Note: the PDK is modified. The flow below ran on ASAP7 with modified .lib files, in which the cells' delays, pin capacitances and power were randomly rescaled. The results are therefore not those of the original ASAP7. The other PDK files (.lef, .gds, wire RC) are unchanged.

**src/rtl/uart_tx_arbiter.sv**
```systemverilog
// Round-robin arbiter sharing one UART transmitter among NUM_REQ byte
// requesters, with optional multi-byte message locking and a timeout on
// the transmitter's busy acknowledgement.
module uart_tx_arbiter #(
  parameter  int NUM_REQ      = 4,
  parameter  int DATA_WIDTH   = 8,
  parameter  int BUSY_TIMEOUT = 16,
  localparam int ID_W         = $clog2(NUM_REQ)
) (
  input  logic                          clk,
  input  logic                          rst,
  input  logic [NUM_REQ-1:0]            req_valid,
  input  logic [NUM_REQ*DATA_WIDTH-1:0] req_data,
  input  logic [NUM_REQ-1:0]            req_last,
  output logic [NUM_REQ-1:0]            req_ready,
  output logic [DATA_WIDTH-1:0]         tx_input_data,
  output logic                          tx_input_data_valid,
  input  logic                          tx_output_ready,
  output logic [ID_W-1:0]               grant_id,
  output logic                          locked,
  output logic                          busy,
  output logic                          err_timeout
);

  localparam int CNT_W = $clog2(BUSY_TIMEOUT + 1);

  typedef enum logic [1:0] {IDLE, SEND, WAIT_BUSY, WAIT_DONE} state_t;

  state_t           state;
  logic [ID_W-1:0]  rr_last;
  logic [CNT_W-1:0] cnt;
  logic             cand_found;
  logic [ID_W-1:0]  winner;
  logic [ID_W-1:0]  pos;

  // Pick the candidate: the lock owner only, or a rotating scan after the last winner
  always_comb begin
    cand_found = 1'b0;
    winner     = '0;
    pos        = '0;
    if (locked) begin
      cand_found = req_valid[grant_id];
      winner     = grant_id;
    end else begin
      for (int unsigned k = 0; k < NUM_REQ; k++) begin
        pos = ID_W'((32'(rr_last) + 32'd1 + k) % 32'(NUM_REQ));
        if (!cand_found && req_valid[pos]) begin
          cand_found = 1'b1;
          winner     = pos;
        end
      end
    end
  end

  // One-hot accept strobe, only while idle and out of reset
  always_comb begin
    req_ready = '0;
    if (state == IDLE && cand_found && !rst)
      req_ready[winner] = 1'b1;
  end

  assign busy = (state != IDLE);

  // Main control FSM with registered transmitter-side outputs
  always_ff @(posedge clk) begin
    if (rst) begin
      state               <= IDLE;
      tx_input_data       <= '0;
      tx_input_data_valid <= 1'b0;
      grant_id            <= '0;
      locked              <= 1'b0;
      err_timeout         <= 1'b0;
      cnt                 <= '0;
      rr_last             <= ID_W'(NUM_REQ - 1);
    end else begin
      err_timeout <= 1'b0;
      case (state)
        IDLE: begin
          if (cand_found) begin
            tx_input_data       <= req_data[32'(winner)*DATA_WIDTH +: DATA_WIDTH];
            tx_input_data_valid <= 1'b1;
            grant_id            <= winner;
            locked              <= ~req_last[winner];
            // pointer advances on unlocked accepts and on the lock-releasing byte
            if (!locked || req_last[winner])
              rr_last <= winner;
            state <= SEND;
          end
        end
        SEND: begin
          if (tx_output_ready) begin
            tx_input_data_valid <= 1'b0;
            cnt                 <= '0;
            state               <= WAIT_BUSY;
          end
        end
        WAIT_BUSY: begin
          if (!tx_output_ready) begin
            state <= WAIT_DONE;
          end else if (cnt == CNT_W'(BUSY_TIMEOUT - 1)) begin
            err_timeout <= 1'b1;
            locked      <= 1'b0;
            cnt         <= '0;
            state       <= IDLE;
          end else begin
            cnt <= cnt + 1'b1;
          end
        end
        WAIT_DONE: begin
          if (tx_output_ready)
            state <= IDLE;
        end
        default: state <= IDLE;
      endcase
    end
  end

endmodule

```
**config.mk**
```make
export PLATFORM = asap7
export DESIGN_NAME = uart_tx_arbiter
export DESIGN_NICKNAME = d
export VERILOG_FILES = /design/src/rtl/uart_tx_arbiter.sv
export SDC_FILE = /design/constraint.sdc
export NUM_CORES = 1
export LEC_CHECK = 0
export BUFFER_PORTS_ARGS = -buffer_cell BUFx2_ASAP7_75t_R
export CELL_PAD_IN_SITES_DETAIL_PLACEMENT = 1
export CELL_PAD_IN_SITES_GLOBAL_PLACEMENT = 2
export CORE_MARGIN = 1.2
export CORE_UTILIZATION = 29
export CORNER = WC
export DETAILED_ROUTE_END_ITERATION = 8
export GPL_TIMING_DRIVEN = 0
export HOLD_SLACK_MARGIN = 12.0
export MAX_ROUTING_LAYER = M5
export PLACE_DENSITY = 0.81
export SLEW_MARGIN = 5
export SYNTH_ARGS = -nofsm -noshare
export SYNTH_HDL_FRONTEND = slang
export SYNTH_SLANG_ARGS = --single-unit
export WC_NLDM_LIB_FILES = /design/modified/asap7sc7p5t_AO_RVT_SS_nldm_211120.lib /design/modified/asap7sc7p5t_INVBUF_RVT_SS_nldm_220122.lib /design/modified/asap7sc7p5t_OA_RVT_SS_nldm_211120.lib /design/modified/asap7sc7p5t_SIMPLE_RVT_SS_nldm_211120.lib /design/modified/asap7sc7p5t_SEQ_RVT_SS_nldm_220123.lib
```
**constraint.sdc**
```tcl
# times in ps, capacitances in fF
create_clock -name clk -period 540 [get_ports clk]
set_input_delay 54 -clock clk [delete_from_list [all_inputs] [get_ports clk]]
set_output_delay 54 -clock clk [all_outputs]
set_load 1 [all_outputs]
```
**asap7_excerpts/config.mk**
```make
# From asap7/config.mk (excerpt)
# A value set with ?= is a default, which the design's own settings replace.
export DONT_USE_CELLS          = *x1p*_ASAP7* *xp*_ASAP7*
export DONT_USE_CELLS          += SDF* ICG*
export PLACE_DENSITY ?= 0.60
export MIN_ROUTING_LAYER       ?= M2
export MIN_CLK_ROUTING_LAYER   ?= M4
export MAX_ROUTING_LAYER       ?= M7
```
**asap7_excerpts/tech.lef**
```lef
# From asap7/lef/asap7_tech_1x_201209.lef (excerpt)
LAYER M2
  TYPE ROUTING ;
  DIRECTION HORIZONTAL ;
  WIDTH 0.018 ;
  PITCH 0.045 0.036 ;
END M2
LAYER M3
  TYPE ROUTING ;
  DIRECTION VERTICAL ;
  PITCH 0.036 ;
  WIDTH 0.018 ;
END M3
LAYER M4
  TYPE ROUTING ;
  DIRECTION HORIZONTAL ;
  PITCH 0.048 ;
  WIDTH 0.024 ;
END M4
LAYER M5
  TYPE ROUTING ;
  DIRECTION VERTICAL ;
  PITCH 0.048 ;
  WIDTH 0.024 ;
END M5
LAYER M6
  TYPE ROUTING ;
  DIRECTION HORIZONTAL ;
  PITCH 0.064 ;
  WIDTH 0.032 ;
END M6
LAYER M7
  TYPE ROUTING ;
  DIRECTION VERTICAL ;
  PITCH 0.064 ;
  WIDTH 0.032 ;
  TYPE ROUTING ;
  DIRECTION VERTICAL ;
END M7
# From asap7/lef/asap7sc7p5t_28_R_1x_220121a.lef (excerpt)
SITE asap7sc7p5t
  CLASS CORE ;
  SIZE 0.054 BY 0.270 ;
END asap7sc7p5t
```
**asap7_excerpts/setRC.tcl**
```tcl
# From asap7/setRC.tcl (excerpt)
# Resistance in kohm and capacitance in fF, per um of wire. Final timing uses extracted values instead.
set_layer_rc -layer M2 -resistance 4.62311E-02 -capacitance 1.84542E-01
set_layer_rc -layer M3 -resistance 3.63251E-02 -capacitance 1.53955E-01
set_layer_rc -layer M4 -resistance 2.03083E-02 -capacitance 1.89434E-01
set_layer_rc -layer M5 -resistance 1.93005E-02 -capacitance 1.71593E-01
set_layer_rc -layer M6 -resistance 1.18619E-02 -capacitance 1.76146E-01
set_layer_rc -layer M7 -resistance 1.25311E-02 -capacitance 1.47030E-01
set_wire_rc -signal -resistance 3.23151E-02 -capacitance 1.73323E-01
set_wire_rc -clock -resistance 5.13971E-02 -capacitance 1.44549E-01
```
**asap7_excerpts/modified/cells.lib**
```liberty
/* modified .lib: these are not the original PDK's values */
/* An excerpt, not the whole library; the values are the modified ones that the flow read. Cells:
   for some kinds of gate, the type with the most total area after synthesis of the first run. It
   also covers part of the worst setup path after layout of the first run. Some of that path's arcs
   have their delay table, with only the index points near the path's slews and loads. Where several
   tables fit an arc's edges, the slowest sets its delay; tables that set no delay on this path are
   left out. Further tables are examples, with their first few index points only. All files have the
   units and conditions of the first. Other cells, attributes and tables are omitted. */
/* /design/modified/asap7sc7p5t_AO_RVT_SS_nldm_211120.lib (modified) */
library (asap7sc7p5t_AO_RVT_SS_nldm_211120) {
  delay_model : table_lookup;
  capacitive_load_unit (1,ff);
  leakage_power_unit : "1pW";
  time_unit : "1ps";
  voltage_unit : "1V";
  nom_voltage : 0.63;
  lu_table_template (delay_template_7x7_x1) {
    variable_1 : input_net_transition;
    variable_2 : total_output_net_capacitance;
  }
  power_lut_template (power_template_7x7_x1) {
    variable_1 : input_transition_time;
    variable_2 : total_output_net_capacitance;
  }
  cell (AO21x1_ASAP7_75t_R) {
    area : 0.08748;
    leakage_power () {
      value : 1021.16;
    }
    pin (Y) {
      direction : output;
      function : "(A1 * A2) + (B)";
      internal_power () {
        related_pin : "B";
        when : "(!A1 * !A2)";
        rise_power (power_template_7x7_x1) {
          index_1 ("5, 10, 20");
          index_2 ("0.72, 1.44, 2.88");
          values ( \
            "0.0718336, 0.0741901, 0.075991", \
            "0.0697529, 0.0722005, 0.0741716", \
            "0.0659271, 0.0680928, 0.0705451" \
          );
        }
      }
    }
    pin (A1) {
      direction : input;
      capacitance : 0.473346;
    }
    pin (A2) {
      direction : input;
      capacitance : 0.485992;
    }
    pin (B) {
      direction : input;
      capacitance : 0.48681;
    }
  }
  cell (AO32x1_ASAP7_75t_R) {
    area : 0.11664;
    pin (Y) {
      direction : output;
      function : "(A1 * A2 * A3) + (B1 * B2)";
      timing () {
        related_pin : "A2";
        timing_sense : positive_unate;
        timing_type : combinational;
        when : "(A1 * A3 * B1 * !B2)";
        cell_fall (delay_template_7x7_x1) {
          index_1 ("20, 40");
          index_2 ("1.44, 2.88");
          values ( \
            "43.3268, 50.6987", \
            "47.4633, 54.8365" \
          );
        }
      }
    }
    pin (A1) {
      direction : input;
      capacitance : 0.42962;
    }
    pin (A2) {
      direction : input;
      capacitance : 0.352226;
    }
    pin (A3) {
      direction : input;
      capacitance : 0.396662;
    }
    pin (B1) {
      direction : input;
      capacitance : 0.382161;
    }
    pin (B2) {
      direction : input;
      capacitance : 0.343246;
    }
  }
}
/* /design/modified/asap7sc7p5t_INVBUF_RVT_SS_nldm_220122.lib (modified) */
library (asap7sc7p5t_INVBUF_RVT_SS_nldm_211120) {
  lu_table_template (delay_template_7x7_x1) {
    variable_1 : input_net_transition;
    variable_2 : total_output_net_capacitance;
  }
  cell (BUFx6f_ASAP7_75t_R) {
    area : 0.1458;
    leakage_power () {
      value : 3564.36;
    }
    pin (Y) {
      direction : output;
      function : "A";
      timing () {
        related_pin : "A";
        timing_sense : positive_unate;
        timing_type : combinational;
        cell_fall (delay_template_7x7_x1) {
          index_1 ("10, 20, 40");
          index_2 ("2.88, 5.76, 11.52");
          values ( \
            "28.1109, 31.7938, 37.9917", \
            "31.9771, 35.7337, 42.0003", \
            "39.6146, 43.3968, 49.6305" \
          );
        }
      }
    }
    pin (A) {
      direction : input;
      capacitance : 0.850622;
    }
  }
  cell (INVx1_ASAP7_75t_R) {
    area : 0.04374;
    leakage_power () {
      value : 431.366;
    }
    pin (Y) {
      direction : output;
      function : "!A";
    }
    pin (A) {
      direction : input;
      capacitance : 0.532465;
    }
  }
  cell (INVx2_ASAP7_75t_R) {
    area : 0.05832;
    pin (Y) {
      direction : output;
      function : "!A";
      timing () {
        related_pin : "A";
        timing_sense : negative_unate;
        timing_type : combinational;
        cell_fall (delay_template_7x7_x1) {
          index_1 ("40, 80, 160");
          index_2 ("2.88, 5.76");
          values ( \
            "23.5176, 32.4554", \
            "32.1678, 44.6057", \
            "43.5566, 61.0432" \
          );
        }
      }
    }
    pin (A) {
      direction : input;
      capacitance : 1.02061;
    }
  }
}
/* /design/modified/asap7sc7p5t_OA_RVT_SS_nldm_211120.lib (modified) */
library (asap7sc7p5t_OA_RVT_SS_nldm_211120) {
  lu_table_template (delay_template_7x7_x1) {
    variable_1 : input_net_transition;
    variable_2 : total_output_net_capacitance;
  }
  power_lut_template (power_template_7x7_x1) {
    variable_1 : input_transition_time;
    variable_2 : total_output_net_capacitance;
  }
  cell (OA211x2_ASAP7_75t_R) {
    area : 0.11664;
    leakage_power () {
      value : 920.335;
    }
    pin (Y) {
      direction : output;
      function : "(A1 * B * C) + (A2 * B * C)";
      timing () {
        related_pin : "B";
        timing_sense : positive_unate;
        timing_type : combinational;
        when : "(A1 * A2 * C)";
        cell_fall (delay_template_7x7_x1) {
          index_1 ("20, 40");
          index_2 ("1.44, 2.88");
          values ( \
            "63.3287, 70.1736", \
            "71.0555, 77.8958" \
          );
        }
      }
      internal_power () {
        related_pin : "C";
        when : "(!A1 * A2 * B)";
        rise_power (power_template_7x7_x1) {
          index_1 ("5, 10");
          index_2 ("1.44, 2.88");
          values ( \
            "0.151414, 0.155382", \
            "0.150702, 0.154682" \
          );
        }
      }
    }
    pin (A1) {
      direction : input;
      capacitance : 0.475144;
    }
    pin (A2) {
      direction : input;
      capacitance : 0.505473;
    }
    pin (B) {
      direction : input;
      capacitance : 0.383189;
    }
    pin (C) {
      direction : input;
      capacitance : 0.393914;
    }
  }
}
/* /design/modified/asap7sc7p5t_SIMPLE_RVT_SS_nldm_211120.lib (modified) */
library (asap7sc7p5t_SIMPLE_RVT_SS_nldm_211120) {
  lu_table_template (delay_template_7x7_x1) {
    variable_1 : input_net_transition;
    variable_2 : total_output_net_capacitance;
  }
  cell (AND2x2_ASAP7_75t_R) {
    area : 0.08748;
    leakage_power () {
      value : 948.553;
    }
    pin (Y) {
      direction : output;
      function : "(A * B)";
    }
    pin (A) {
      direction : input;
      capacitance : 0.456446;
    }
    pin (B) {
      direction : input;
      capacitance : 0.500196;
    }
  }
  cell (AND2x4_ASAP7_75t_R) {
    area : 0.1458;
    pin (Y) {
      direction : output;
      function : "(A * B)";
      timing () {
        related_pin : "B";
        timing_sense : positive_unate;
        timing_type : combinational;
        cell_fall (delay_template_7x7_x1) {
          index_1 ("20, 40, 80");
          index_2 ("2.88, 5.76");
          values ( \
            "49.6017, 56.6733", \
            "60.4278, 67.3116", \
            "77.0083, 84.5115" \
          );
        }
      }
    }
    pin (A) {
      direction : input;
      capacitance : 0.971869;
    }
    pin (B) {
      direction : input;
      capacitance : 0.93317;
    }
  }
  cell (NAND2x1_ASAP7_75t_R) {
    area : 0.08748;
    leakage_power () {
      value : 785.323;
    }
    pin (Y) {
      direction : output;
      function : "(!A) + (!B)";
      timing () {
        related_pin : "A";
        timing_sense : negative_unate;
        timing_type : combinational;
        cell_rise (delay_template_7x7_x1) {
          index_1 ("5, 10, 20");
          index_2 ("0.72, 1.44, 2.88");
          values ( \
            "14.4924, 19.0877, 28.0847", \
            "16.0842, 20.719, 29.7534", \
            "19.5093, 24.116, 33.1506" \
          );
        }
      }
    }
    pin (A) {
      direction : input;
      capacitance : 0.934148;
    }
    pin (B) {
      direction : input;
      capacitance : 0.933688;
    }
  }
  cell (NOR2x1_ASAP7_75t_R) {
    area : 0.08748;
    leakage_power () {
      value : 622.164;
    }
    pin (Y) {
      direction : output;
      function : "(!A * !B)";
      timing () {
        related_pin : "A";
        timing_sense : negative_unate;
        timing_type : combinational;
        cell_rise (delay_template_7x7_x1) {
          index_1 ("5, 10, 20");
          index_2 ("0.72, 1.44, 2.88");
          values ( \
            "18.9648, 25.2889, 37.7992", \
            "21.1844, 27.5555, 40.1171", \
            "25.027, 31.4456, 44.0837" \
          );
        }
      }
    }
    pin (A) {
      direction : input;
      capacitance : 0.959009;
    }
    pin (B) {
      direction : input;
      capacitance : 0.974767;
    }
  }
  cell (OR2x2_ASAP7_75t_R) {
    area : 0.08748;
    leakage_power () {
      value : 768.693;
    }
    pin (Y) {
      direction : output;
      function : "(A) + (B)";
    }
    pin (A) {
      direction : input;
      capacitance : 0.383158;
    }
    pin (B) {
      direction : input;
      capacitance : 0.394325;
    }
  }
  cell (OR3x1_ASAP7_75t_R) {
    area : 0.08748;
    pin (Y) {
      direction : output;
      function : "(A) + (B) + (C)";
      timing () {
        related_pin : "B";
        timing_sense : positive_unate;
        timing_type : combinational;
        cell_fall (delay_template_7x7_x1) {
          index_1 ("10, 20, 40");
          index_2 ("0.72, 1.44");
          values ( \
            "68.3226, 76.9802", \
            "71.6225, 80.2889", \
            "78.4557, 87.145" \
          );
        }
      }
    }
    pin (A) {
      direction : input;
      capacitance : 0.444835;
    }
    pin (B) {
      direction : input;
      capacitance : 0.413831;
    }
    pin (C) {
      direction : input;
      capacitance : 0.414253;
    }
  }
}
/* /design/modified/asap7sc7p5t_SEQ_RVT_SS_nldm_220123.lib (modified) */
library (asap7sc7p5t_SEQ_RVT_SS_nldm_220123) {
  lu_table_template (delay_template_7x7) {
    variable_1 : input_net_transition;
    variable_2 : total_output_net_capacitance;
  }
  power_lut_template (passive_power_template_7x1) {
    variable_1 : input_transition_time;
  }
  cell (DFFHQNx1_ASAP7_75t_R) {
    area : 0.2916;
    leakage_power () {
      value : 1574.12;
    }
    pin (QN) {
      direction : output;
      function : "IQN";
      timing () {
        related_pin : "CLK";
        timing_sense : non_unate;
        timing_type : rising_edge;
        cell_rise (delay_template_7x7) {
          index_1 ("40, 80, 160");
          index_2 ("2.88, 5.76");
          values ( \
            "111.455, 134.679", \
            "122.855, 146.08", \
            "139.028, 162.261" \
          );
        }
      }
    }
    pin (CLK) {
      direction : input;
      capacitance : 0.437705;
      internal_power () {
        when : "(!D * !QN)";
        fall_power (passive_power_template_7x1) {
          index_1 ("5, 10, 20");
          values ( \
            "0.43325, 0.431231, 0.427298" \
          );
        }
      }
    }
    pin (D) {
      direction : input;
      capacitance : 0.514231;
    }
    ff (IQN,IQNN) {
      clocked_on : "CLK";
      next_state : "!D";
    }
  }
}
```
# results with the modified .lib
* Yosys cells after proc, flatten, opt, wreduce, memory -nomap -nowiden
Cells that the tools add are included.
Storage, ports and cells: bits in writable memories 0, input port bits 43, output and inout port bits 18, bits in latches 0, memories kept 0, logic and storage cells 104, flip-flop bits (word level) 22, memory bits (read-only) 0
Cells by class: shift-type cells 1, multiplexer cells 46, magnitude comparators 7, multiply operators 0, bitwise operators 3, reduce and logical (&&, ||, !) cells 24, $add $sub $neg 5, eq/ne operators 10, div/mod/pow operators 0
Operators with widths (number):
- 32-bit by 6-bit variable part select with 8-bit output | 1
- 1-bit 2-to-1 mux | 21
- 2-bit 2-to-1 mux | 10
- 2-bit by 3-bit less-than comparator with 1-bit output (second input constant) | 6
- 5-bit 2-to-1 mux | 3
- 1-bit binary-select mux with 2-bit select | 6
- 2-bit != test (second input constant) | 5
- 5-bit one-hot mux with 2 select lines | 1
- 3-bit AND reduction | 3
- 2-bit one-hot mux with 4 select lines | 1
- 4-bit AND reduction | 2
- 2-bit nonzero test | 4
- 1-bit logical AND | 6
- 5-bit by 1-bit adder with 5-bit output (second input constant) | 1
- 5-bit by 4-bit == test with 1-bit output (second input constant) | 1
- 1-bit logical NOT | 5
- 2-bit by 1-bit adder with 2-bit output (second input constant) | 2
- 2-bit adder (second input constant) | 2
- 2-bit == test (second input constant) | 2
- 4-bit 2-to-1 mux | 1
- 1-bit one-hot mux with 2 select lines | 2
- 3-bit != test (second input constant) | 1
- 1-bit NOT | 3
- 3-bit OR reduction | 1
- 6 further kinds | 6

* Longest topological paths before layout
Gate-level depths: netlist of the first run.
depth after elaboration 22, gate-level depth with buffers 9, depth with buffers taken out 7

* Least setup slack after synthesis of the first run
No wires, ideal clock.
path type register -> output, start point register rr_last[0], end point output port req_ready[1], arrival 471.7 ps, cell stages (with the launch flop) 8, buffers on the path 1, setup slack 14.3 ps, required time 486.0 ps, path through DFFHQNx1 INVx1 OR3x1 OA211x2 AO32x1 BUFx6f AND2x4 AND2x2
On the way: cells in the longest elaborated chain, start to end 22, elaborated cells on any way between the ends 39, classes of those cells add/sub: 4; order compare: 2; mux: 24; reduce/logical: 9
RTL lines:
- from (decl) | RTL line 30 | logic [ID_W-1:0] rr_last;
- from (signal assigned) | RTL line 74 | rr_last <= ID_W'(NUM_REQ - 1);
- from (signal assigned) | RTL line 86 | rr_last <= winner;
- 2-bit by 1-bit adder with 2-bit output * | RTL line 46 | pos = ID_W'((32'(rr_last) + 32'd1 + k) % 32'(NUM_REQ));
- 1-bit binary-select mux with 2-bit select | RTL line 47 | if (!cand_found && req_valid[pos]) begin
- 1-bit 2-to-1 mux (implied by the code) | RTL line 47
- 1-bit 2-to-1 mux | RTL line 47
- 1-bit 2-to-1 mux | RTL line 41 | if (locked) begin
- 1-bit logical NOT | RTL line 47
- 1-bit logical AND | RTL line 47
- 1-bit 2-to-1 mux | RTL line 47
- [6 not listed]
- 1-bit logical AND | RTL line 47
- 2-bit 2-to-1 mux | RTL line 47
- 2-bit 2-to-1 mux | RTL line 41
- 2-bit by 3-bit less-than comparator with 1-bit output (implied by the code) or 2-bit by 1-bit greater-or-equal comparator with 1-bit output (tied branches) | RTL line 59 | req_ready[winner] = 1'b1;
- 1-bit logical AND (implied by the code) | RTL line 59
- 1-bit 2-to-1 mux (implied by the code) | RTL line 59
- 1-bit demux with 2-bit select | RTL line 59
- 4-bit 2-to-1 mux * | RTL line 58 | if (state == IDLE && cand_found && !rst)
- to (decl) | RTL line 15 | output logic [NUM_REQ-1:0] req_ready,
Mark *: on every way between the ends. The rest lies on a longest branch, timed or not. The select of a mux whose other input is x is not followed.

* Worst setup path after layout of the first run
Same ends and word-level chain as after synthesis.

* The excerpt's cells in the synthesized netlist of the first run
Instances and area:
- DFFHQNx1 | number 22, total area 6.415 um^2
- AO21x1 | number 27, total area 2.362 um^2
- OA211x2 | number 17, total area 1.983 um^2
- NAND2x1 | number 19, total area 1.662 um^2
- AO32x1 | number 10, total area 1.166 um^2
- AND2x2 | number 12, total area 1.050 um^2
- INVx1 | number 24, total area 1.050 um^2
- BUFx6f | number 6, total area 0.875 um^2
- OR2x2 | number 9, total area 0.787 um^2
- NOR2x1 | number 7, total area 0.612 um^2
- OR3x1 | number 4, total area 0.350 um^2
- AND2x4 | number 2, total area 0.292 um^2
- INVx2 | number 1, total area 0.058 um^2
- types not in the excerpt (21) | number 61, total area 7.042 um^2
- total | number 221, total area 25.705 um^2

* Slew, load and delay along the final worst setup path of the first run
With extracted wires. A load is pins plus wire; the timer also models wire resistance, so a delay can differ from the table's value at that load.
Launch: path type register -> output, launch clock arrival 81.1 ps
Arc by arc:
- DFFHQNx1 | pins CLK->QN, edges rise->rise, wire delay to the input 0.0 ps, input slew 69.5 ps, output load 4.63 fF, arc delay 133.5 ps, arrival at the output 214.5 ps
- INVx2 | pins A->Y, edges rise->fall, wire delay to the input 1.0 ps, input slew 94.3 ps, output load 2.90 fF, arc delay 34.2 ps, arrival at the output 249.8 ps
- OR3x1 | pins B->Y, edges fall->fall, wire delay to the input 0.3 ps, input slew 37.4 ps, output load 0.44 fF, arc delay 74.2 ps, arrival at the output 324.2 ps
- OA211x2 | pins B->Y, edges fall->fall, wire delay to the input 0.0 ps, input slew 24.8 ps, output load 1.53 fF, arc delay 65.6 ps, arrival at the output 389.8 ps
- AO32x1 | pins A2->Y, edges fall->fall, wire delay to the input 0.1 ps, input slew 27.2 ps, output load 2.41 fF, arc delay 49.6 ps, arrival at the output 439.5 ps
- BUFx6f | pins A->Y, edges fall->fall, wire delay to the input 0.4 ps, input slew 30.5 ps, output load 8.15 fF, arc delay 42.0 ps, arrival at the output 481.9 ps
- AND2x4 | pins B->Y, edges fall->fall, wire delay to the input 0.6 ps, input slew 24.4 ps, output load 2.05 fF, arc delay 49.9 ps, arrival at the output 532.5 ps
- AND2x4 | pins B->Y, edges fall->fall, wire delay to the input 0.2 ps, input slew 21.6 ps, output load 1.11 fF, arc delay 46.1 ps, arrival at the output 578.8 ps
- BUFx6f | pins A->Y, edges fall->fall, wire delay to the input 0.2 ps, input slew 17.2 ps, output load 1.86 fF, arc delay 29.5 ps, arrival at the output 608.5 ps
End of the path: arrival 608.9 ps, required time 486.0 ps, setup slack -122.9 ps

# results with the modified .lib
==> impl_metrics.toml, run 1 <==
[die]
dieArea_um2 = 140
core_region_area_um2 = 85.8
die_w_um = 11.8
ios = 61
initial_core_util_pct = 30.0
fp-row-count = 34
die_y_um = 11.8

[run_status]
violations = "setup timing"
status = "finished with violations"

[cells_and_area]
drive_gt1_share_pct = 51.5
fin_nets = 339
antenna_cells = 0
seq_area_um2 = 6.42
n_fill_cell = 572
multi_input_area_um2 = 16.2
area_growth_pct = 35.4
post-route-util_pct = 40.6
instances_no_fill = 363
fin_area_um2 = 34.8

[clocking]
cts_made_buffers = 3
cts_root_buf = "BUFx2"
htreeDepth = 1
cts_buffer_depth = 2
cts.reportedPaths.clkPinSlew_ps = 70
cts_num_sinks = 22
clkLatencyLatePin_ps = 81
cts_tree = "done"

[power]
vdd_drop_max_mv = 1.80
p_per_area_nw_per_um2 = 8420
p_leak_nw = 244

[worst_setup_path]
crit_fanout = 7
cpMaxStageDelayCell = "DFFHQNx1"
critPathRequiredTime_ps = 486
cp-start-kind = "register"
worstPathArrival_ps = 609
path_cells = "INVx2 > OR3x1 > OA211x2 > AO32x1 > BUFx6f > AND2x4 > AND2x4 > BUFx6f"
critPathCaptureType = "output pin"
path_class = "register to output pin"
slowest_delay_ps = 133

[yosys]
yosys-top-cells-area = "DFFHQNx1, AO21x1, OA211x2"
syn_inst = 221
synth.distinct_cells = 34
async_flop_share_pct = 0
yosysWarnings = 1
synth_top_area_share_pct = 25.0
ys_seq_elements = 22
synthTopCellsByCount = "AO21x1, INVx1, DFFHQNx1"
ys.flop_type = "DFFHQNx1"
avgSynthCellArea_um2 = 0.116
synth_fp_nets = 264
yosysSeqAreaShare_pct = 25.0
yosysMostFrequentCell = "AO21x1"
synth_top_area_cell = "DFFHQNx1"
synth_area_um2 = 25.7

[sta]
relSlewSlack_pct = 70.5
setup_viol = 13
max_freq_mhz = 1510
whs_ps = 17.5
finalMaxSlewViolations = 0
hold_viol = 0
skew_ps = 7.32
final.min_clock_period_ps = 663
setup_ws_ps = -123
rsz0062_at_grt = "yes"
max_slew.worst_pin.slew_ps = 94.3
min_period_over_period_pct = 123

[route]
routed-via-count = 2260
first_pass_iters = 2
wl_m3_um = 309
wl_m2_um = 283
drt-initial-drc-count = 40
wl_m4_um = 37
viasPerCell = 6.23
drcViolationCount = 0
drtAntennaViolNets = 0
wl_um = 678
wire_per_inst_um = 1.87

[global_route]
grt_max_degree = 14
grt.total_usage_pct = 7.69
grt_pass1_vias = 2238
grt_first_pass_wirelength_um = 1060
overflow = 0

[placed_design]
dp.cells = 343
place_hpwl_um = 519
place.gp.congestion = 0.569
port_buffers = 54
dpl-instance-area_um2 = 31.6

[job]
maxCapViolCount = 0

[worst_hold_path]
hold_path.class = "input pin to register"
-- stage by stage --
stage | power, W | worst slack [ps] | setup TNS (ps)
floorplan | 0.000206 | 14.3 | 0
global placement | 0.000235 | -65.5 | -398
detailed placement | 0.000235 | -60.6 | -358
CTS | 0.000287 | -132 | -803
global route | 0.000306 | -141 | -960
finish | 0.000293 | -123 | -737
-- layout by cell type (no fill, tap or decap), drive strengths merged, types with 5 or more instances in the layout --
master and count:
BUF 94, AO21 27, INV 25, DFFHQN 22
NAND2 19, OA211 17, AND2 14, AO32 10
OA21 9, OR2 9, NOR2 9, OAI21 8
AOI21 5
-- metal layers --
| layer | vias to the layer above | share of wire [%] | GRT usage [%] |
|---|---|---|---|
| M2 | 1184 | 42 | 13.4 |
| M3 | 104 | 46 | 11.8 |
| M6 | 0 | 0 | - |
| M1 | 926 | - | - |
| M7 | - | 0 | - |
| M4 | 46 | 5.5 | 1.27 |
| M5 | 0 | 6.9 | 2.21 |
-- where the power goes --
group          switching (W)  internal [W]
Clock              0.0000122     0.0000152
Sequential        0.00000715     0.0000544
Combinational      0.0000917      0.000112
Total               0.000111      0.000182
-- state kept, by name, indices dropped and copies added, names as in the netlist --
register / count
cnt: 5
err_timeout: 1
grant_id: 2
locked: 1
rr_last: 2
state: 2
tx_input_data: 8
tx_input_data_valid: 1
-- cell families (layout without fill, tap and decap cells) --
family | after synthesis | count (layout) | synth area share [%]
buffers and inverters | 45 | 119 | 12.5
flip-flops | 22 | 22 | 25.0
AO/OA/AOI/OAI | 86 | 86 | 37.4
AND/OR/NAND/NOR | 68 | 68 | 25.1
-- critical path, delay by kind of cell (launching register included) --
| kind | cells | cell delay, ps |
|---|---|---|
| AO/OA/AOI/OAI | 2 | 115 |
| AND/OR/NAND/NOR | 3 | 170 |
| flip-flops | 1 | 133 |
| buffers and inverters | 3 | 106 |
-- final timing paths --
| check | startpoint | to | slack, ps | cells past startpoint |
|---|---|---|---|---|
| worst max register to register | rr_last[0] | tx_input_data[1] | -67 | 10 |
| worst min-delay path | tx_output_ready | state[0] | 18 | 3 |
| worst min register to register | cnt[2] | cnt[2] | 102 | 2 |
| worst max-delay path | rr_last[0] | req_ready[1] | -123 | 8 |
-- repair_timing --
item	CTS	global route
pin swaps	21	9
endpoints found under the hold margin	2	0
setup buffers	11	3
gates cloned	0	0
resized for setup	11	5
setup endpoints to repair	13	15
hold buffers	4	0
-- layout make-up --
| class | instances | area share (%) |
|---|---|---|
| multi-input cells | 154 | 46.6 |
| flip-flops and latches | 22 | 18.4 |
| repair buffers | 71 | 18.1 |
| plain buffers | 19 | 6.03 |
| well taps | 68 | 5.70 |
| inverters | 25 | 3.22 |
| clock buffers | 4 | 1.88 |
Power figures use the tool's default switching activity.
==> run 2, diff against run 1 <==
--- a/config.mk
+++ b/config.mk
@@ -12,7 +12,6 @@
 export CORE_UTILIZATION = 29
 export CORNER = WC
 export DETAILED_ROUTE_END_ITERATION = 8
-export GPL_TIMING_DRIVEN = 0
 export HOLD_SLACK_MARGIN = 12.0
 export MAX_ROUTING_LAYER = M5
 export PLACE_DENSITY = 0.81
# results with the modified .lib
==> impl_metrics.toml, run 2 (synthesis gave the netlist of run 1 again) <==
[die]
die_y_um = 11.8
dieArea_um2 = 140
initial_core_util_pct = 30.0
core_region_area_um2 = 85.8
die_w_um = 11.8
fp-row-count = 34
ios = 61

[job]
maxCapViolCount = 0

[power]
p_per_area_nw_per_um2 = 8270
p_leak_nw = 258
total_power_w = 0.000293
vdd_drop_max_mv = 1.58

[sta]
relSlewSlack_pct = 45.8
final.min_clock_period_ps = 667
max_slew.worst_pin.slew_ps = 173
skew_ps = 11.2
max_freq_mhz = 1500
finalMaxSlewViolations = 0
rsz0062_at_grt = "yes"
setup_ws_ps = -127
hold_viol = 0
setup_viol = 13
min_period_over_period_pct = 124

[worst_setup_path]
crit_fanout = 8
cp-start-kind = "register"
path_class = "register to output pin"
critPathCaptureType = "output pin"
critPathRequiredTime_ps = 486
worstPathArrival_ps = 613

[global_route]
grt_pass1_vias = 2210
grt_max_degree = 18
grt.total_usage_pct = 7.53
overflow = 0
grt_first_pass_wirelength_um = 1040

[route]
wl_um = 666
drcViolationCount = 0
wire_per_inst_um = 1.83
drt-initial-drc-count = 44
routed-via-count = 2243
first_pass_iters = 4
drtAntennaViolNets = 0
viasPerCell = 6.16

[cells_and_area]
drive_gt1_share_pct = 52.0
area_growth_pct = 37.9
largest_reg_flops = 8
reg_top3 = "tx_input_data x8, cnt x5"
regMostFlops = "tx_input_data"
post-route-util_pct = 41.3
final_common_cell = "BUFx2"
layout_common_cells = "BUFx2, BUFx6f, AO21x1"
n_fill_cell = 570
fin_nets = 340
antenna_cells = 0

[run_status]
status = "finished with violations"
violations = "setup timing"

[clocking]
clkLatencyLatePin_ps = 82
cts_tree = "done"
cts_buffer_depth = 2
cts_num_sinks = 22
cts.reportedPaths.clkPinSlew_ps = 76
cts_made_buffers = 3
cts_root_buf = "BUFx2"
htreeDepth = 1

[worst_hold_path]
hold_path.class = "input pin to register"

[placed_design]
place_hpwl_um = 538
place.gp.congestion = 0.587
port_buffers = 60
-- run 2: cell count changes in the layout (fill, tap and decap cells not counted) --
cell,before,now
AO32x1,10,9
INVx4,0,1
BUFx2,67,60
BUFx6f,22,30
AO32x2,0,1
AND2x2,10,11
INVx2,2,1
AND2x4,4,3
-- run 2: report_power, final --
part           total (W)  switching (W)  internal, W  leakage, nW
sequential     0.0000649      0.0000104    0.0000544         30.8
combinational   0.000201      0.0000870     0.000113          219
clock          0.0000276      0.0000124    0.0000152         8.02
-- run 2: worst paths after layout --
kind	start	endpoint	slack (ps)	cells after the start
worst min-delay path	tx_output_ready	state[0]	16	3
worst max-delay path	rr_last[0]	req_ready[1]	-127	7
worst min register to register	cnt[2]	cnt[2]	103	2
worst max register to register	rr_last[0]	tx_input_data[7]	-73	9
-- run 2: area by class of cell --
cell class	count	area [um^2]	area share, %
inverter	25	1.15	3.25
clock buffer	4	0.656	1.85
multi-input combinational	154	16.2	45.7
timing repair buffer	91	9.05	25.5
tap	68	1.98	5.59
sequential	22	6.42	18.1
-- run 2: worst max-delay path, stage by stage (launching register included) --
cell	delay (ps)
DFFHQNx1	129
OR5x1	112
OA31x2	60
AO21x1	34
AOI22x1	54
AND2x4	68
AND2x4	46
BUFx6f	26
-- run 2: routing by layer --
metal	track usage, %	routed length [um]	vias to the layer above
M1	-	-	928
M2	14.0	290	1170
M3	10.9	302	106
M4	1.22	34	39
M5	2.06	38	0
M6	-	0	0
M7	-	0	-
-- run 2: what timing repair did --
| item | in CTS | in global routing |
|---|---|---|
| hold endpoints to repair | 5 | 0 |
| pin swaps | 6 | 9 |
| hold buffers | 1 | 0 |
| resized for setup | 6 | 6 |
| setup buffers | 2 | 6 |
| setup endpoints to repair | 12 | 13 |
-- run 2: through the flow --
stage	hold WS [ps]	area [um^2]	cells	TNS, ps	setup WS, ps
2_1_floorplan	88.6	25.7	221	0	14.3
3_3_place_gp	97.2	33.2	351	-354	-39.6
5_1_grt	12.4	35.5	364	-1185	-152
4_1_cts	12.6	34.4	358	-1032	-142
3_5_place_dp	97.1	33.2	351	-392	-38.6
6_report	15.5	35.5	364	-915	-127
==> run 3, diff against run 2 <==
--- a/config.mk
+++ b/config.mk
@@ -8,9 +8,10 @@
 export BUFFER_PORTS_ARGS = -buffer_cell BUFx2_ASAP7_75t_R
 export CELL_PAD_IN_SITES_DETAIL_PLACEMENT = 1
 export CELL_PAD_IN_SITES_GLOBAL_PLACEMENT = 2
-export CORE_MARGIN = 1.2
+export CORE_MARGIN = 0.5
 export CORE_UTILIZATION = 29
 export CORNER = WC
+export CTS_CLUSTER_SIZE = 30
 export DETAILED_ROUTE_END_ITERATION = 8
 export HOLD_SLACK_MARGIN = 12.0
 export MAX_ROUTING_LAYER = M5
==> constraint.sdc (replaced) <==
# times in ps, capacitances in fF
create_clock -name clk -period 540 [get_ports clk]
set_input_delay 54 -clock clk [delete_from_list [all_inputs] [get_ports clk]]
set_output_delay 54 -clock clk [all_outputs]
set_load 2 [all_outputs]
# results with the modified .lib
==> impl_metrics.toml, run 3 (synthesis gave the netlist of run 1 again) <==
[power]
power_frac_seq_pct = 23.6
p_sw_share_pct = 40.1
power_switching_w = 0.000111
vdd_drop_max_mv = 1.69
p_leak_nw = 247
p_per_area_nw_per_um2 = 8020
pwr-share-comb_pct = 71.2
total_power_w = 0.000278
clkPwrFrac_pct = 5.2
p_int_w = 0.000166

[run_status]
status = "finished with violations"
violations = "setup timing"

[sta]
skew_ps = 7.00
relSlewSlack_pct = 46.1
finalMaxSlewViolations = 0
max_slew.worst_pin.slew_ps = 173
min_period_over_period_pct = 121
hold_viol = 0
final.min_clock_period_ps = 656
setup_viol = 12
setup_ws_ps = -116
rsz0062_at_grt = "yes"
max_freq_mhz = 1530

[global_route]
overflow = 0
grt.total_usage_pct = 9.35
grt_max_degree = 18
grt_first_pass_wirelength_um = 1030
grt_pass1_vias = 2364

[cells_and_area]
area_growth_pct = 34.9
antenna_cells = 0
drive_gt1_share_pct = 51.9
n_fill_cell = 579
fin_nets = 338
regMostFlops = "tx_input_data"
final_common_cell = "BUFx2"
layout_common_cells = "BUFx2, BUFx6f, AO21x1"
fin_area_um2 = 34.7
reg_top3 = "tx_input_data x8, cnt x5"
largest_reg_flops = 8

[worst_setup_path]
critPathRequiredTime_ps = 486
critPathCaptureType = "output pin"
r2r-start = "rr_last[1]"
crit_fanout = 5
rrSetupSlack_ps = -28
cp-start-kind = "register"
reg2regPathDepth = 8
worstPathArrival_ps = 602
reg2reg_to = "tx_input_data[4]"
path_class = "register to output pin"

[job]
maxCapViolCount = 0

[worst_hold_path]
min_delay_worst_endpoint = "state[0]"
min_from = "tx_output_ready"
min_path_cells = 3
hold_path.class = "input pin to register"

[die]
initial_core_util_pct = 30.0
core_region_area_um2 = 85.8
ios = 61
fp-row-count = 34
dieArea_um2 = 108
die_w_um = 10.4
die_y_um = 10.4

[placed_design]
place_hpwl_um = 514
place.gp.congestion = 0.569
dpl-instance-area_um2 = 33.7
port_buffers = 60

[route]
viasPerCell = 6.33
wire_per_inst_um = 1.73
first_pass_iters = 3
routed-via-count = 2286
drt-initial-drc-count = 51
drcViolationCount = 0
wl_um = 625
drtAntennaViolNets = 0

[clocking]
cts.reportedPaths.clkPinSlew_ps = 63
cts_tree = "done"
cts_root_buf = "BUFx2"
clkLatencyLatePin_ps = 77
cts_buffer_depth = 2
cts_made_buffers = 3
cts_num_sinks = 22
htreeDepth = 1
[run 3: changes by cell type in the layout (fill, tap and decap cells not counted), sizes merged]
cell	change
BUF	-3
[run 3: routing by layer]
| metal | vias up | track usage (%) | wire length (um) |
|---|---|---|---|
| M7 | - | - | 0 |
| M2 | 1214 | 17.0 | 263 |
| M5 | 0 | 2.65 | 34 |
| M1 | 923 | - | - |
| M6 | 0 | - | 0 |
| M4 | 42 | 0.926 | 29 |
| M3 | 107 | 14.4 | 297 |
[run 3: worst max path at each step]
stage,from,to
after floorplan,rr_last[0],req_ready[1]
after global placement,rr_last[0],req_ready[3]
after detailed placement,rr_last[0],req_ready[3]
after CTS,rr_last[0],req_ready[1]
after global routing,rr_last[1],req_ready[1]
final,rr_last[1],req_ready[1]
[run 3: power groups by stage]
stage	clock network (W)	registers [W]	logic (W)
3_3_place_gp	0	0.0000671	0.000191
2_1_floorplan	0	0.0000619	0.000148
4_1_cts	0.0000145	0.0000660	0.000198
5_1_grt	0.0000157	0.0000668	0.000208
6_report	0.0000144	0.0000657	0.000198
3_5_place_dp	0	0.0000672	0.000191
[run 3: critical path, cell delays in order (launching register included)]
cell	delay [ps]
DFFHQNx1	128
OR5x1	118
OA31x2	61
AO21x1	35
AOI22x1	40
AND2x4	60
AND2x2	47
BUFx3	33
[run 3: layout make-up]
class | instances | area [um^2] | area share (%)
Clock buffer | 3 | 0.219 | 0.631
Inverter | 25 | 1.14 | 3.28
Multi-Input combinational cell | 154 | 16.1 | 46.5
Sequential cell | 22 | 6.42 | 18.5
Tap cell | 68 | 1.98 | 5.72
Timing Repair Buffer | 89 | 8.79 | 25.3
[run 3: what timing repair did]
action | in CTS | in global routing
resized for setup | 12 | 1
pin swaps | 11 | 6
hold buffers | 1 | 0
hold endpoints to repair | 2 | 0
cloned | 1 | 0
setup buffers | 1 | 1
endpoints found under the setup margin | 13 | 16
[run 3: stage by stage]
| stage | hold WS [ps] | TNS (ps) | instances | util (%) | setup slack (ps) |
|---|---|---|---|---|---|
| 2_1_floorplan | 88.6 | 0 | 221 | - | 9.33 |
| 3_3_place_gp | 98.2 | -294 | 355 | 39.3 | -31.8 |
| 3_5_place_dp | 99.3 | -371 | 355 | 39.3 | -38.6 |
| 4_1_cts | 23.8 | -656 | 360 | 40.3 | -118 |
| 5_1_grt | 24.6 | -882 | 361 | 40.4 | -140 |
| 6_report | 25.2 | -611 | 361 | 40.4 | -116 |
